$ cat config.mk
export PLATFORM = asap7
export DESIGN_NAME = clk_div_sched_flat
export DESIGN_NICKNAME = d
export VERILOG_FILES = /design/src/rtl/clk_div_sched_if.sv /design/src/rtl/clk_div_sched.sv /design/src/flat_wrapper.sv
export SDC_FILE = /design/constraint.sdc
export NUM_CORES = 1
export LEC_CHECK = 0
export BUFFER_PORTS_ARGS = -buffer_cell BUFx2_ASAP7_75t_R
export CORE_ASPECT_RATIO = 1.75
export CORE_MARGIN = 1
export CORE_UTILIZATION = 56
export CORNER = TC
export DETAILED_ROUTE_END_ITERATION = 8
export PLACE_DENSITY = 0.86
export SYNTH_ARGS = -nofsm -noshare
export SYNTH_HDL_FRONTEND = slang
export SYNTH_SLANG_ARGS = --single-unit
$ cat constraint.sdc
# times in ps, capacitances in fF
create_clock -name pclk -period 330 [get_ports pclk]
set_input_delay 33 -clock pclk [delete_from_list [all_inputs] [get_ports pclk]]
set_output_delay 33 -clock pclk [all_outputs]
set_load 2 [all_outputs]
$ cat src/rtl/clk_div_sched_if.sv
// Configuration and clock-output bundle of the clock-enable scheduler.
// The master side owns divisor writes and run enables; the slave side owns status and divided clocks.
interface clk_div_sched_if #(
  parameter int NUM_CH = 4,
  parameter int DIV_W  = 8
);
  localparam int AW = (NUM_CH > 1) ? $clog2(NUM_CH) : 1;

  logic              cfg_we;
  logic [AW-1:0]     cfg_addr;
  logic [DIV_W-1:0]  cfg_wdata;
  logic [NUM_CH-1:0] ch_en;
  logic              rst_done;
  logic [NUM_CH-1:0] cfg_pend;
  logic [NUM_CH-1:0] div_clk;
  logic [NUM_CH-1:0] tick;

  modport master (
    output cfg_we, cfg_addr, cfg_wdata, ch_en,
    input  rst_done, cfg_pend, div_clk, tick
  );

  modport slave (
    input  cfg_we, cfg_addr, cfg_wdata, ch_en,
    output rst_done, cfg_pend, div_clk, tick
  );
endinterface

$ cat src/rtl/clk_div_sched.sv
// Programmable clock-enable scheduler: NUM_CH registered 50%-duty divided clocks with tick strobes,
// a start-up delay after reset release, and divisor changes deferred to period boundaries.
module clk_div_sched #(
  parameter int                       NUM_CH    = 4,
  parameter int                       DIV_W     = 8,
  parameter int                       START_DLY = 5,
  parameter logic [NUM_CH*DIV_W-1:0]  DEF_H     = {8'd7, 8'd3, 8'd1, 8'd0}
) (
  input  logic            pclk,
  input  logic            preset_n,
  clk_div_sched_if.slave  bus
);

  localparam int AW    = (NUM_CH > 1) ? $clog2(NUM_CH) : 1;
  localparam int DLY_W = (START_DLY > 1) ? $clog2(START_DLY) : 1;

  typedef enum logic {G_WAIT, G_ACTIVE} g_state_t;
  typedef enum logic [1:0] {CH_OFF, CH_RUN, CH_STOP} ch_state_t;

  g_state_t           g_state, g_next;
  logic [DLY_W-1:0]   dly_cnt, dly_next;
  logic               active;
  logic               addr_ok;

  always_ff @(posedge pclk or negedge preset_n) begin
    if (!preset_n) begin
      g_state <= G_WAIT;
      dly_cnt <= '0;
    end else begin
      g_state <= g_next;
      dly_cnt <= dly_next;
    end
  end

  // ACTIVE is entered on the START_DLY-th edge after release and held until reset.
  always_comb begin
    g_next   = g_state;
    dly_next = dly_cnt;
    case (g_state)
      G_WAIT: begin
        if (dly_cnt == DLY_W'(START_DLY - 1)) g_next = G_ACTIVE;
        else                                 dly_next = dly_cnt + 1'b1;
      end
      default: g_next = G_ACTIVE;
    endcase
  end

  assign active       = (g_state == G_ACTIVE);
  assign bus.rst_done = active;
  assign addr_ok      = (32'(bus.cfg_addr) < NUM_CH);

  generate
    for (genvar i = 0; i < NUM_CH; i++) begin : g_ch
      ch_state_t        state_q, state_d;
      logic [DIV_W-1:0] cnt_q, cnt_d;
      logic [DIV_W-1:0] h_q, h_d;
      logic [DIV_W-1:0] ph_q, ph_d;
      logic             div_q, div_d;
      logic             pend_q, pend_d;
      logic             tick_q, tick_d;
      logic             wr_hit, at_top, boundary;

      assign wr_hit = bus.cfg_we && addr_ok && (bus.cfg_addr == AW'(i));
      assign at_top = (cnt_q == h_q);

      always_ff @(posedge pclk or negedge preset_n) begin
        if (!preset_n) begin
          state_q <= CH_OFF;
          cnt_q   <= '0;
          h_q     <= DEF_H[i*DIV_W +: DIV_W];
          ph_q    <= '0;
          div_q   <= 1'b0;
          pend_q  <= 1'b0;
          tick_q  <= 1'b0;
        end else begin
          state_q <= state_d;
          cnt_q   <= cnt_d;
          h_q     <= h_d;
          ph_q    <= ph_d;
          div_q   <= div_d;
          pend_q  <= pend_d;
          tick_q  <= tick_d;
        end
      end

      // A low-phase stop exits at once; a high-phase stop keeps counting until the falling toggle.
      always_comb begin
        state_d  = state_q;
        cnt_d    = cnt_q;
        h_d      = h_q;
        ph_d     = ph_q;
        div_d    = div_q;
        pend_d   = pend_q;
        tick_d   = 1'b0;
        boundary = 1'b0;
        case (state_q)
          CH_OFF: begin
            if (active && bus.ch_en[i]) begin
              state_d = CH_RUN;
              cnt_d   = '0;
              div_d   = 1'b0;
            end
          end
          CH_RUN, CH_STOP: begin
            if (state_q == CH_RUN && !bus.ch_en[i] && !div_q) begin
              state_d = CH_OFF;
              cnt_d   = '0;
            end else begin
              if (at_top) begin
                cnt_d    = '0;
                div_d    = ~div_q;
                tick_d   = ~div_q;
                boundary = div_q;
              end else begin
                cnt_d = cnt_q + 1'b1;
              end
              if (bus.ch_en[i]) state_d = CH_RUN;
              else              state_d = boundary ? CH_OFF : CH_STOP;
            end
          end
          default: state_d = CH_OFF;
        endcase

        // The pending value lands on the falling toggle (or on stopping); a same-edge write re-arms it.
        if (pend_q && (boundary || state_d == CH_OFF)) begin
          h_d    = ph_q;
          pend_d = 1'b0;
        end
        if (wr_hit) begin
          if (state_q == CH_OFF) begin
            h_d = bus.cfg_wdata;
          end else begin
            ph_d   = bus.cfg_wdata;
            pend_d = 1'b1;
          end
        end
      end

      assign bus.div_clk[i]  = div_q;
      assign bus.tick[i]     = tick_q;
      assign bus.cfg_pend[i] = pend_q;
    end
  endgenerate

endmodule
$ cat src/flat_wrapper.sv
// flat-port wrapper written by rule: the top's interface ports become plain ports
module clk_div_sched_flat 
#(
  parameter int                       NUM_CH    = 4,
  parameter int                       DIV_W     = 8,
  parameter int                       START_DLY = 5,
  parameter logic [NUM_CH*DIV_W-1:0]  DEF_H     = {8'd7, 8'd3, 8'd1, 8'd0}
)
  (pclk, preset_n, bus_cfg_we, bus_cfg_addr, bus_cfg_wdata, bus_ch_en, bus_rst_done, bus_cfg_pend, bus_div_clk, bus_tick);
  clk_div_sched_if #(.NUM_CH(NUM_CH), .DIV_W(DIV_W)) bus_i ();
  input  logic pclk;
  input  logic preset_n;
  input wire logic [$bits(bus_i.cfg_we)-1:0] bus_cfg_we;
  input wire logic [$bits(bus_i.cfg_addr)-1:0] bus_cfg_addr;
  input wire logic [$bits(bus_i.cfg_wdata)-1:0] bus_cfg_wdata;
  input wire logic [$bits(bus_i.ch_en)-1:0] bus_ch_en;
  output wire logic [$bits(bus_i.rst_done)-1:0] bus_rst_done;
  output wire logic [$bits(bus_i.cfg_pend)-1:0] bus_cfg_pend;
  output wire logic [$bits(bus_i.div_clk)-1:0] bus_div_clk;
  output wire logic [$bits(bus_i.tick)-1:0] bus_tick;
  assign bus_i.cfg_we = bus_cfg_we;
  assign bus_i.cfg_addr = bus_cfg_addr;
  assign bus_i.cfg_wdata = bus_cfg_wdata;
  assign bus_i.ch_en = bus_ch_en;
  assign bus_rst_done = bus_i.rst_done;
  assign bus_cfg_pend = bus_i.cfg_pend;
  assign bus_div_clk = bus_i.div_clk;
  assign bus_tick = bus_i.tick;
  clk_div_sched #(.NUM_CH(NUM_CH), .DIV_W(DIV_W), .START_DLY(START_DLY), .DEF_H(DEF_H)) u_core (.pclk(pclk), .preset_n(preset_n), .bus(bus_i));
endmodule
* Yosys cells after proc, flatten, opt, wreduce, memory -nomap -nowiden
Index checks and enable logic that the tools add are counted.
Word-level totals: logic and storage cells 245, register bits after elaboration 120, bits of input ports 17, output and inout bits 13
Cells by class: reductions and logical operators 62, add/subtract/negate cells 5, eq/ne operators 28, bitwise operators 10, multiplexer cells 110
Operators by type and width (number):
- 8-bit 2-to-1 mux | 24
- 8-bit case mux with 2 select lines | 4
- 1-bit 2-to-1 mux | 58
- 8-bit by 1-bit adder with 8-bit output (second input constant) | 4
- 8-bit equality test | 4
- 2-bit 2-to-1 mux | 16
- 1-bit logical AND | 20
- 2-bit logical NOT | 9
- 2-bit AND reduction | 9
- 2-bit by 1-bit != test with 1-bit output (second input constant) | 8
- 2-bit case mux with 2 select lines | 4
- 4-bit AND reduction | 4
- 2-bit equality test (second input constant) | 6
- 2-bit by 1-bit equality test with 1-bit output (second input constant) | 5
- 1-bit NOT | 10
- 1-bit logical NOT | 8
- 2-bit != test (second input constant) | 4
- 1-bit case mux with 2 select lines | 4
- 2-bit nonzero test | 4
- 2-bit OR reduction | 4
- 1-bit logical OR | 4
- 3-bit by 1-bit adder with 3-bit output (second input constant) | 1
- 3-bit equality test (second input constant) | 1

* Logic depth before layout (Yosys ltp)
Gate-level depths: netlist of run 1.
depth after elaboration 15, depth in mapped cells 9, mapped depth without buffers 6

* Worst setup path before layout of run 1
OpenSTA, ideal clock, no wires.
kind register -> register, start reg u_core.g_ch[1].cnt_q[0], end reg u_core.g_ch[1].h_q[5], library setup time 18.8 ps, slack -0.4 ps, buffers on the path 2, period minus slack after synthesis 330.4 ps, data arrival time 311.6 ps, data required time 311.2 ps, cell stages (with the launch flop) 9, path through DFFASRHQNx1 -> XOR2x2 -> OR4x1 -> OR5x1 -> OA211x2 -> BUFx6f -> BUFx12f -> NAND2x1 -> OA21x2
On the way: longest elaborated chain between the ends 14, elaborated cells between the ends (all ways) 16, those cells by class eq/ne (1); mux (12); reduce/logical (3)
RTL lines:
- start, declared | RTL line clk_div_sched.sv:55 | logic [DIV_W-1:0] cnt_q, cnt_d;
- start signal, assigned | RTL line clk_div_sched.sv:77 | cnt_q <= cnt_d;
- 8-bit equality test (*) | RTL line clk_div_sched.sv:64 | assign at_top = (cnt_q == h_q);
- 1-bit 2-to-1 mux (*) | RTL line clk_div_sched.sv:109 | if (at_top) begin
- 1-bit 2-to-1 mux (*) | RTL line clk_div_sched.sv:105 | if (state_q == CH_RUN && !bus.ch_en[i] && !div_q) begin
- 1-bit 2-to-1 mux (*) | RTL line clk_div_sched.sv:96 | case (state_q)
- 2-bit 2-to-1 mux | RTL line clk_div_sched.sv:118 | else state_d = boundary ? CH_OFF : CH_STOP;
- 2-bit 2-to-1 mux | RTL line clk_div_sched.sv:117 | if (bus.ch_en[i]) state_d = CH_RUN;
- 2-bit 2-to-1 mux | RTL line clk_div_sched.sv:105
- 2-bit case mux with 2 select lines | RTL line clk_div_sched.sv:96
- 2-bit logical NOT | RTL line clk_div_sched.sv:125 | if (pend_q && (boundary || state_d == CH_OFF)) begin
- 1-bit logical OR (*) | RTL line clk_div_sched.sv:125
- 1-bit logical AND (*) | RTL line clk_div_sched.sv:125
- 8-bit 2-to-1 mux (*) | RTL line clk_div_sched.sv:125
- 8-bit 2-to-1 mux | RTL line clk_div_sched.sv:130 | if (state_q == CH_OFF) begin
- 8-bit 2-to-1 mux (*) | RTL line clk_div_sched.sv:129 | if (wr_hit) begin
- end signal, assigned | RTL line clk_div_sched.sv:70 | h_q <= DEF_H[i*DIV_W +: DIV_W];
- end, declared | RTL line clk_div_sched.sv:56 | logic [DIV_W-1:0] h_q, h_d;
Mark *: on every way between the ends. The rest lies on a longest branch, timed or not. The select of a mux whose other input is x is not followed. A chain may end at the register's enable or synchronous reset.

* Worst setup path in the final report of run 1
start reg u_core.g_ch[2].state_q[1], end reg u_core.g_ch[2].h_q[1]
On the way: longest elaborated chain between the ends 11, elaborated cells between the ends (all ways) 17, those cells by class eq/ne (2); mux (8); reduce/logical (7)
RTL lines:
- start, declared | RTL line clk_div_sched.sv:54 | ch_state_t state_q, state_d;
- start signal, assigned | RTL line clk_div_sched.sv:76 | state_q <= state_d;
- 2-bit by 1-bit equality test with 1-bit output | RTL line clk_div_sched.sv:96, clk_div_sched.sv:105
- 1-bit logical AND (2 in series) | RTL line clk_div_sched.sv:105
- 2-bit 2-to-1 mux | RTL line clk_div_sched.sv:105
- 2-bit case mux with 2 select lines | RTL line clk_div_sched.sv:96
- 2-bit logical NOT | RTL line clk_div_sched.sv:125
- 1-bit logical OR | RTL line clk_div_sched.sv:125
- 1-bit logical AND | RTL line clk_div_sched.sv:125
- 8-bit 2-to-1 mux | RTL line clk_div_sched.sv:125
- 8-bit 2-to-1 mux | RTL line clk_div_sched.sv:130
- 8-bit 2-to-1 mux (*) | RTL line clk_div_sched.sv:129
- end signal, assigned | RTL line clk_div_sched.sv:70
- end, declared | RTL line clk_div_sched.sv:56
Mark *: on every way between the ends. The rest lies on a longest branch, timed or not.

==> reports/metrics.csv, run 1 <==
metric,value,unit
status,completed,
clk slew on worst S/H paths,15,ps
Worst Tran Pin Value,156,ps
"Cell Area, Synth",97.2,sq um
TritonCTS clock tree,built,
crit path DAT,396,ps
power share of the combinational group,25.2,%
Max Clk Rate,3.10,GHz
critical path peak fanout,9,
CP endpoint kind,flop,
RR Startpoint,u_core.g_ch[2].state_q[1]$_DFF_PN0_,
clock skew,5.88,ps
Post-Route WL,1800,um
num rows,64,
most frequent cells in the layout,"120 x DFFASRHQNx1, 120 x TIEHIx1, 67 x OA21x2",
area of the multi-input gates,46.0,sq um
Total GRT Usage,9.85,%
H-tree Lvls,4,
ANT cells,0,
Slew HR,51.3,%
syn avg cell area,0.148,sq um
P_int,0.908,mW
M4 GRT Util,2.02,%
worst skew pair latency,85,ps
Yosys warnings,1,
DR vias,6454,
hold_ws,5.33,ps
switch share,31.0,%
vias per cell,6.63,
Net Switching,0.407,mW
Leak Pwr,82.7,nW
GPL Wtd Cong,0.535,
sequential-to-total area share from yosys stat,46.8,%
largest stage delay on the critical path,83,ps
IO Count,30,
start point of the worst hold path,bus_ch_en[1],
largest net degree at the start of global routing,33,
Placed Instances,923,
detailed-route DRC error count,0,
clock power share,35.1,%
Storage cell area,45.5,sq um
Power Dens Cells,11500,nW/um^2
Layout area overhead,17.7,%
die area,232,sq um
Initial DRT Pass Iterations,4,
"Distinct cells, synth",27,
HPWL after DPL,1330,um
routed len/inst,1.84,um
final std cells w/o fill,974,
crit path max-delay cell type,DFFASRHQNx1,
Period minus WS final,322,ps
first-pass GRT wire length,2930,um
setup TNS,0,ps
Clock Tree Root,BUFx4,
Final Net Count,850,
VDD IR max,4.75,mV
core area,171,sq um
fraction of layout cells with a size suffix above 1,31.9,%
Max Cap Viol,0,
Resize count post-CTS,0,
initial core utilization,56.9,%
CTS Buf Count,17,
Synth Register Bits,120,
post-layout util,67.0,%
grt M3 use,23.4,%
Setup-failing EPs final,0,
height of the die,19.4,um
Critical Path Start Type,flop,
Mapped Cells,657,
Worst Path Required,404,ps
Pins Over Slew Limit,0,
sequential share of power,39.6,%
Routed Antenna Nets,0,
crit path cell chain,AND2x2 > OA21x2 > BUFx3 > OR3x1 > OA221x2 > NOR2x1 > AOI21x1,
GR Overflow Total,0,
clk sink count,120,
Reg2Reg Setup Slack,8,ps
M2 usage,19.1,%
vias in the first global route,6227,
Worst Hold Class,in2reg,
Detailed Route Iter0 Violations,202,
die span in x,12.0,um
number of port buffers,29,
layer with the highest usage,M3,
final worst path period share,97.7,%
Crit. Startpoint,u_core.g_ch[2].state_q[1]$_DFF_PN0_,
RSZ-0062 raised after global routing,no,
Fin. Hold Viols,0,
# fillers,827,
critical path type,reg2reg,
clk buf depth,2,
critical path, delay by kind of cell, from the launching register on:
kind,cells,cell delay (ps)
buffers and inverters,1,22
DFF,1,83
AOI/OAI and AO/OA,3,87
and+or+nand+nor,3,119
layer usage:
| metal | part of all wire [%] | vias up | wire (um) |
|---|---|---|---|
| M1 | - | 2435 | - |
| M2 | 30 | 3646 | 544 |
| M3 | 60 | 335 | 1080 |
| M4 | 7.3 | 38 | 131 |
| M5 | 2.1 | 0 | 38 |
| M6 | 0 | 0 | 0 |
| M7 | 0 | - | 0 |
synthesized netlist by cell type:
cell         count  area, sq um
OA221x2          3        0.700
NAND2x1         55         4.81
XNOR2x2         29         4.65
INVx1           43         1.88
AO32x1           2        0.233
XOR2x2          20         3.21
AO21x1          65         5.69
BUFx2           44         3.21
OR3x1           19         1.66
DFFASRHQNx1    120         45.5
NOR2x1          54         4.72
OR4x1           10         1.02
BUFx3            2        0.175
OR2x2            5        0.437
OA21x2          67         6.84
TIEHIx1          1       0.0437
OR5x1            3        0.350
BUFx6f           1        0.146
AOI21x1         29         3.38
AND2x2          21         1.84
AO221x1          2        0.292
OA211x2          7        0.816
AND4x1          13         1.33
AND3x1          27         2.36
AND5x1           1        0.117
BUFx12f          1        0.262
OAI21x1         13         1.52
state kept, by name (all words and copies together) (netlist names):
signal / count
u_core.g_ch.cnt_q: 32
u_core.g_ch.h_q: 32
u_core.g_ch.div_q: 4
u_core.g_ch.state_q: 8
u_core.dly_cnt: 3
u_core.g_ch.tick_q: 4
u_core.g_ch.pend_q: 4
u_core.bus.rst_done: 1
u_core.g_ch.ph_q: 32
final timing paths:
check | cells past startpoint | end
setup / recovery | 7 | u_core.g_ch[2].h_q[1]$_DFF_PN1_
hold / removal | 4 | u_core.g_ch[1].state_q[0]$_DFF_PN0_
setup reg to reg | 7 | u_core.g_ch[2].h_q[1]$_DFF_PN1_
hold reg to reg | 1 | u_core.g_ch[0].pend_q$_DFF_PN0_
max in group asynchronous | 5 | u_core.g_ch[0].tick_q$_DFF_PN0_
min in group asynchronous | 4 | u_core.g_ch[2].h_q[6]$_DFF_PN0_
metrics by stage:
step | setup WS [ps] | instance area (sq um) | power [mW]
2_1_floorplan | 2.26 | 102 | 0.798
3_5_place_dp | 12.5 | 108 | 0.851
4_1_cts | 6.08 | 114 | 1.31
6_report | 7.68 | 114 | 1.32
5_1_grt | 0.381 | 114 | 1.35
3_3_place_gp | 18.6 | 108 | 0.842
timing repair:
action                                  in CTS  in global routing
hold buffers                                17                  1
endpoints found under the setup margin       0                  1
endpoints found under the hold margin       88                  1
setup buffers                                0                  1
power by group through the flow:
| stage | clock (mW) | sequential [mW] | combinational, mW |
|---|---|---|---|
| 2_1_floorplan | 0 | 0.520 | 0.278 |
| 3_3_place_gp | 0 | 0.526 | 0.317 |
| 3_5_place_dp | 0 | 0.528 | 0.323 |
| 4_1_cts | 0.463 | 0.521 | 0.329 |
| 5_1_grt | 0.478 | 0.526 | 0.345 |
| 6_report | 0.462 | 0.522 | 0.332 |
area by class of cell:
class	count	share of cell area [%]
clock buffer	20	3.43
clock inverter	12	0.982
inverter	43	1.64
multi-input combinational	445	40.2
sequential	120	39.8
tap	128	3.26
tie	120	4.59
timing repair buffer	86	6.10
cells by family (layout without fill, tap and decap cells):
logic type	after synthesis	in the layout	share of synthesized area [%]
simple gates	208	208	19.2
compound gates	188	188	20.0
flops	120	120	46.8
buf+inv	91	161	5.84
xor+xnor	49	49	8.09
other cells	1	120	0.0450
Note: power is estimated with default switching activity, not from simulation.
==> run 2: changes to the inputs <==
--- a/config.mk
+++ b/config.mk
@@ -12,6 +12,7 @@
 export CORNER = TC
 export DETAILED_ROUTE_END_ITERATION = 8
 export PLACE_DENSITY = 0.86
+export SETUP_SLACK_MARGIN = 30.0
 export SYNTH_ARGS = -nofsm -noshare
 export SYNTH_HDL_FRONTEND = slang
 export SYNTH_SLANG_ARGS = --single-unit
==> run 2 against run 1 <==
  * Cell count up 5.7%
  * Total power up 3.2%
  * Non-clock buffer count up 54
  * Core utilization up 3.4 points
  * Final area up 5.1%
  * Critical path depth down 1
  * Routed wire length up 12%
  * Sequential power down 0.8%
  * Flip-flop and latch count unchanged
  * Clock power about the same
  * Global-route usage up 0.67 points
  * Die area unchanged
  * Critical path type unchanged
  * Highest routed layer unchanged
==> reports/metrics.csv, run 2 (same netlist as run 1, synthesis figures left out) <==
metric,value,unit,change
Pins Over Slew Limit,0,,unchanged
Period minus WS final,310,ps,was 322 ps
"Design Area, Final",120,sq um,was 114 sq um
Routed Antenna Nets,0,,unchanged
largest stage delay on the critical path,77,ps,was 83 ps
fraction of layout cells with a size suffix above 1,37.3,%,was 31.9%
DR vias,6963,,"was 6,454"
Layout area overhead,23.6,%,was 17.7%
height of the die,19.4,um,unchanged
die span in x,12.0,um,unchanged
Regs by FF count,"u_core.g_ch.cnt_q: 32 flops, u_core.g_ch.h_q: 32 flops, u_core.g_ch.ph_q: 32 flops",,unchanged
critical path peak fanout,5,,was 9
Total GRT Usage,10.5,%,was 9.85%
Max Clk Rate,3.23,GHz,was 3.10 GHz
Worst Path Required,395,ps,was 404 ps
Worst Hold Class,in2reg,,unchanged
CP Buf/Inv Count,0,,was 1
TritonCTS clock tree,built,,unchanged
num rows,64,,unchanged
setup TNS,0,ps,unchanged
CP endpoint kind,flop,,unchanged
GR Overflow Total,0,,unchanged
die area,232,sq um,unchanged
Post-Route WL,2010,um,was 1800 um
largest net degree at the start of global routing,40,,was 33
Critical Path Start Type,flop,,unchanged
IO Count,30,,unchanged
Slew HR,42.7,%,was 51.3%
Fin. Hold Viols,0,,unchanged
Initial DRT Pass Iterations,4,,unchanged
post-place instance area,108,sq um,about the same
clk sink count,120,,unchanged
Power Dens Cells,11300,nW/um^2,"was 11,500 nW/um^2"
vias in the first global route,6459,,"was 6,227"
"delay-heaviest family, CP",simple AND/OR/NAND/NOR gates,,unchanged
crit path DAT,374,ps,was 396 ps
final worst path period share,93.8,%,was 97.7%
# fillers,722,,was 827
clock skew,5.90,ps,was 5.88 ps
most frequent cells in the layout,"120 x DFFASRHQNx1, 120 x TIEHIx1, 85 x BUFx3",,"was 120 x DFFASRHQNx1, 120 x TIEHIx1, 67 x OA21x2"
clk buf depth,2,,unchanged
HPWL after DPL,1330,um,about the same
clk slew on worst S/H paths,15,ps,about the same
Storage cell area,45.5,sq um,unchanged
Setup-failing EPs final,0,,unchanged
vias per cell,6.76,,was 6.63
worst skew pair latency,85,ps,about the same
VDD IR max,4.44,mV,was 4.75 mV
post-layout util,70.3,%,was 67.0%
Leak Pwr,93.2,nW,was 82.7 nW
status,completed,,unchanged
first-pass GRT wire length,3100,um,was 2930 um
Power Total,1.36,mW,was 1.32 mW
Detailed Route Iter0 Violations,122,,was 202
core area,171,sq um,unchanged
ANT cells,0,,unchanged
CTS Buf Count,17,,unchanged
area of the multi-input gates,46.8,sq um,was 46.0 sq um
H-tree Lvls,4,,unchanged
crit path cell chain,NOR2x1 > OR3x1 > OR4x1 > OR4x1 > XOR2x2 > AND2x2,,was AND2x2 > OA21x2 > BUFx3 > OR3x1 > OA221x2 > NOR2x1 > AOI21x1
critical path type,reg2reg,,unchanged
Worst Tran Pin Value,183,ps,was 156 ps
Clock Tree Root,BUFx4,,unchanged
RSZ-0062 raised after global routing,yes,,was no
crit path max-delay cell type,DFFASRHQNx1,,unchanged
hold_ws,4.34,ps,was 5.33 ps
initial core utilization,56.9,%,unchanged
CP dominant cell by count,OR4x1,,
routed len/inst,1.95,um,was 1.84 um
number of port buffers,29,,unchanged
detailed-route DRC error count,0,,unchanged
Max Cap Viol,0,,unchanged
GPL Wtd Cong,0.550,,was 0.535
Final Net Count,906,,was 850
==> run 2: changes by cell type in the layout (fill, tap and decap cells not counted), sizes merged <==
cell and change:
BUF +57, OA211 +1, OA221 +1, INV -3
==> run 2: metrics by stage <==
stage | setup slack [ps] | instances
2_1_floorplan | 2.26 | 776
3_3_place_gp | 19.8 | 920
3_5_place_dp | 15.7 | 920
4_1_cts | 21.4 | 996
5_1_grt | 16.9 | 1030
6_report | 20.5 | 1030
==> run 2: repair_timing <==
item,4_1_cts,5_1_grt
setup endpoints to repair,35,38
hold buffers,21,0
gates cloned,2,0
pin swaps,10,21
setup buffers,21,34
gates resized for setup,6,9
hold endpoints to repair,80,0
==> run 2: final cells by class <==
type                       instances  share of cell area [%]
multi-input combinational        447                    39.0
sequential                       120                    37.9
timing repair buffer             140                    9.87
tie                              120                    4.37
clock buffer                      23                    3.58
tap                              128                    3.11
inverter                          43                    1.59
clock inverter                     9                   0.631
==> run 2: worst paths after layout <==
kind	start	to	slack (ps)	cells past startpoint
setup / recovery	u_core.g_ch[0].state_q[1]$_DFF_PN0_	u_core.g_ch[0].cnt_q[7]$_DFFE_PN0P_	20	6
min in group asynchronous	preset_n	u_core.g_ch[2].h_q[1]$_DFF_PN1_	17	5
hold / removal	bus_ch_en[1]	u_core.g_ch[1].state_q[0]$_DFF_PN0_	4	4
hold reg to reg	u_core.g_ch[0].pend_q$_DFF_PN0_	u_core.g_ch[0].pend_q$_DFF_PN0_	59	1
setup reg to reg	u_core.g_ch[0].state_q[1]$_DFF_PN0_	u_core.g_ch[0].cnt_q[7]$_DFFE_PN0P_	20	6
max in group asynchronous	preset_n	u_core.g_ch[1].h_q[4]$_DFF_PN0_	195	6
==> run 2: power by group <==
| part | switching (mW) | internal [mW] | leakage, nW |
|---|---|---|---|
| logic | 0.151 | 0.223 | 65.9 |
| clock network | 0.188 | 0.277 | 7.20 |
| registers | 0.0687 | 0.449 | 20.2 |
| total | 0.408 | 0.950 | 93.2 |
==> run 2: metal layers <==
layer / up-vias / GRT usage (%) / part of all wire (%) / wire length (um)
M3: 469 / 25.2 / 60 / 1210
M7: - / 0 / 0 / 0
M4: 60 / 2.63 / 8.9 / 179
M5: 0 / 2.80 / 2.6 / 53
M6: 0 / 0 / 0 / 0
M1: 2554 / - / - / -
M2: 3880 / 19.9 / 28 / 568
==> run 2: worst reg2reg max path: stages (launching register included) <==
cell and delay [ps]:
DFFASRHQNx1 77, NOR2x1 26, OR3x1 41, OR4x1 48, OR4x1 44, XOR2x2 36, AND2x2 19
==> run 3: changes to the inputs <==
--- a/config.mk
+++ b/config.mk
@@ -11,7 +11,7 @@
 export CORE_UTILIZATION = 56
 export CORNER = TC
 export DETAILED_ROUTE_END_ITERATION = 8
-export PLACE_DENSITY = 0.86
+export PLACE_DENSITY = 0.77
 export SETUP_SLACK_MARGIN = 30.0
 export SYNTH_ARGS = -nofsm -noshare
 export SYNTH_HDL_FRONTEND = slang
==> run 3 against run 2 <==
  * Flip-flop and latch count did not move
  * Clock-buffer cell count rose by 5
  * Die area did not move
  * Global-route usage fell by 0.37 points
==> reports/metrics.csv, run 3 (same netlist as run 1, synthesis figures left out) <==
metric,value,unit,change
crit path DAT,382,ps,was 374 ps
Slew HR,54.9,%,was 42.7%
"Design Area, Final",119,sq um,was 120 sq um
vias in the first global route,6251,,"was 6,459"
clk buf depth,2,,unchanged
Routed Antenna Nets,0,,unchanged
M2 usage,20.3,%,was 19.9%
Worst Path Required,394,ps,was 395 ps
Period minus WS final,318,ps,was 310 ps
clk slew on worst S/H paths,14,ps,was 15 ps
status,completed,,unchanged
final std cells w/o fill,1016,,"was 1,030"
hold_ws,5.60,ps,was 4.34 ps
DR vias,6647,,"was 6,963"
Placed Instances,917,,was 920
Power Total,1.36,mW,about the same
Fin. Hold Viols,0,,unchanged
Initial DRT Pass Iterations,4,,unchanged
start point of the worst hold path,bus_ch_en[1],,unchanged
GR Overflow Total,0,,unchanged
initial core utilization,56.9,%,unchanged
GPL Wtd Cong,0.517,,was 0.550
most frequent cells in the layout,"120 x DFFASRHQNx1, 120 x TIEHIx1, 74 x BUFx3",,"was 120 x DFFASRHQNx1, 120 x TIEHIx1, 85 x BUFx3"
Pins Over Slew Limit,0,,unchanged
Worst Tran Pin Value,144,ps,was 183 ps
largest net degree at the start of global routing,50,,was 40
r2r worst-path depth,6,,unchanged
Regs by FF count,"u_core.g_ch.cnt_q: 32 flops, u_core.g_ch.h_q: 32 flops, u_core.g_ch.ph_q: 32 flops",,unchanged
die span in x,12.0,um,unchanged
worst skew pair latency,85,ps,about the same
RSZ-0062 raised after global routing,yes,,unchanged
layer with the highest usage,M3,,unchanged
# fillers,882,,was 722
clk sink count,120,,unchanged
Total GRT Usage,10.1,%,was 10.5%
grt M3 use,23.2,%,was 25.2%
worst hold path depth,4,,unchanged
post-place instance area,108,sq um,about the same
fraction of layout cells with a size suffix above 1,35.9,%,was 37.3%
Reg2Reg Setup Slack,12,ps,was 20 ps
routed len/inst,1.84,um,was 1.95 um
Detailed Route Iter0 Violations,171,,was 122
final worst path period share,96.5,%,was 93.8%
CTS Buf Count,17,,unchanged
Layout area overhead,22.4,%,was 23.6%
Setup WS post-layout,11.7,ps,was 20.5 ps
Critical Path Start Type,flop,,unchanged
critical path peak fanout,7,,was 5
H-tree Lvls,4,,unchanged
M4 GRT Util,2.55,%,was 2.63%
Post-Route WL,1870,um,was 2010 um
core area,171,sq um,unchanged
RR Startpoint,u_core.g_ch[1].cnt_q[2]$_DFFE_PN0P_,,was u_core.g_ch[0].state_q[1]$_DFF_PN0_
ANT cells,0,,unchanged
num rows,64,,unchanged
detailed-route DRC error count,0,,unchanged
IO Count,30,,unchanged
TritonCTS clock tree,built,,unchanged
Setup-failing EPs final,0,,unchanged
Clock Tree Root,BUFx4,,unchanged
height of the die,19.4,um,unchanged
die area,232,sq um,unchanged
Power Dens Cells,11400,nW/um^2,"was 11,300 nW/um^2"
Hold EP,u_core.g_ch[1].state_q[0]$_DFF_PN0_,,unchanged
HPWL after DPL,1310,um,was 1330 um
Max Cap Viol,0,,unchanged
clock skew,5.69,ps,was 5.90 ps
post-layout util,69.7,%,was 70.3%
number of port buffers,29,,unchanged
Leak Pwr,91.6,nW,was 93.2 nW
vias per cell,6.54,,was 6.76
Max Clk Rate,3.14,GHz,was 3.23 GHz
Worst Hold Class,in2reg,,unchanged
critical path type,reg2reg,,unchanged
RR Endpoint,u_core.g_ch[1].h_q[5]$_DFF_PN0_,,was u_core.g_ch[0].cnt_q[7]$_DFFE_PN0P_
Final Net Count,892,,was 906
Setup WS pre-CTS,1.67,ps,was 15.7 ps
setup TNS,0,ps,unchanged
VDD IR max,4.78,mV,was 4.44 mV
CP endpoint kind,flop,,unchanged
first-pass GRT wire length,3000,um,was 3100 um
run 3: changes by cell type in the layout (fill, tap and decap cells not counted), sizes merged:
cell  previous run  this run
BUF            163       154
INV             52        47
run 3: worst max-delay path by stage:
stage	endpoint	from	slack, ps	cells after the start
2_1_floorplan	u_core.g_ch[1].h_q[5]$_DFF_PN0_	u_core.g_ch[1].cnt_q[0]$_DFFE_PN0P_	2	8
3_3_place_gp	u_core.g_ch[1].h_q[6]$_DFF_PN0_	u_core.g_ch[1].cnt_q[3]$_DFFE_PN0P_	8	6
3_5_place_dp	u_core.g_ch[1].h_q[5]$_DFF_PN0_	u_core.g_ch[1].cnt_q[3]$_DFFE_PN0P_	2	6
4_1_cts	u_core.g_ch[1].h_q[1]$_DFF_PN0_	u_core.g_ch[1].cnt_q[2]$_DFFE_PN0P_	19	6
5_1_grt	u_core.g_ch[1].h_q[5]$_DFF_PN0_	u_core.g_ch[1].cnt_q[2]$_DFFE_PN0P_	10	6
6_report	u_core.g_ch[1].h_q[5]$_DFF_PN0_	u_core.g_ch[1].cnt_q[2]$_DFFE_PN0P_	12	6
run 3: repair_timing:
item                       CTS  global route
pin swaps                   11            19
resized for setup            4             2
hold buffers                18             0
hold endpoints to repair    75             0
setup buffers               30            17
setup endpoints to repair   37            37
gates cloned                 1             1
run 3: report_power, final:
group          internal (mW)  leakage, nW  switching (mW)
clock network          0.313         7.69           0.173
logic                  0.214         63.8           0.141
registers              0.449         20.2          0.0698
run 3: area by class of cell:
type	count	area [sq um]	share of cell area (%)
Inverter	43	1.92	1.62
Multi-Input combinational cell	447	46.5	39.1
Clock buffer	28	5.06	4.25
Clock inverter	4	0.292	0.245
Tie cell	120	5.25	4.41
Timing Repair Buffer	126	10.7	9.00
Sequential cell	120	45.5	38.2
Tap cell	128	3.73	3.14
run 3: per-layer routing:
layer | vias up | routed length (um)
M7 | - | 0
M6 | 0 | 0
M2 | 3733 | 580
M1 | 2526 | -
M3 | 344 | 1100
M5 | 0 | 40
M4 | 44 | 149
run 3: critical path, cell delays in order (launching register included):
cell and delay (ps):
DFFASRHQNx1 65, XOR2x2 32, OR4x1 44, OR5x1 54, OA211x2 56, NAND2x1 22, OA21x2 24
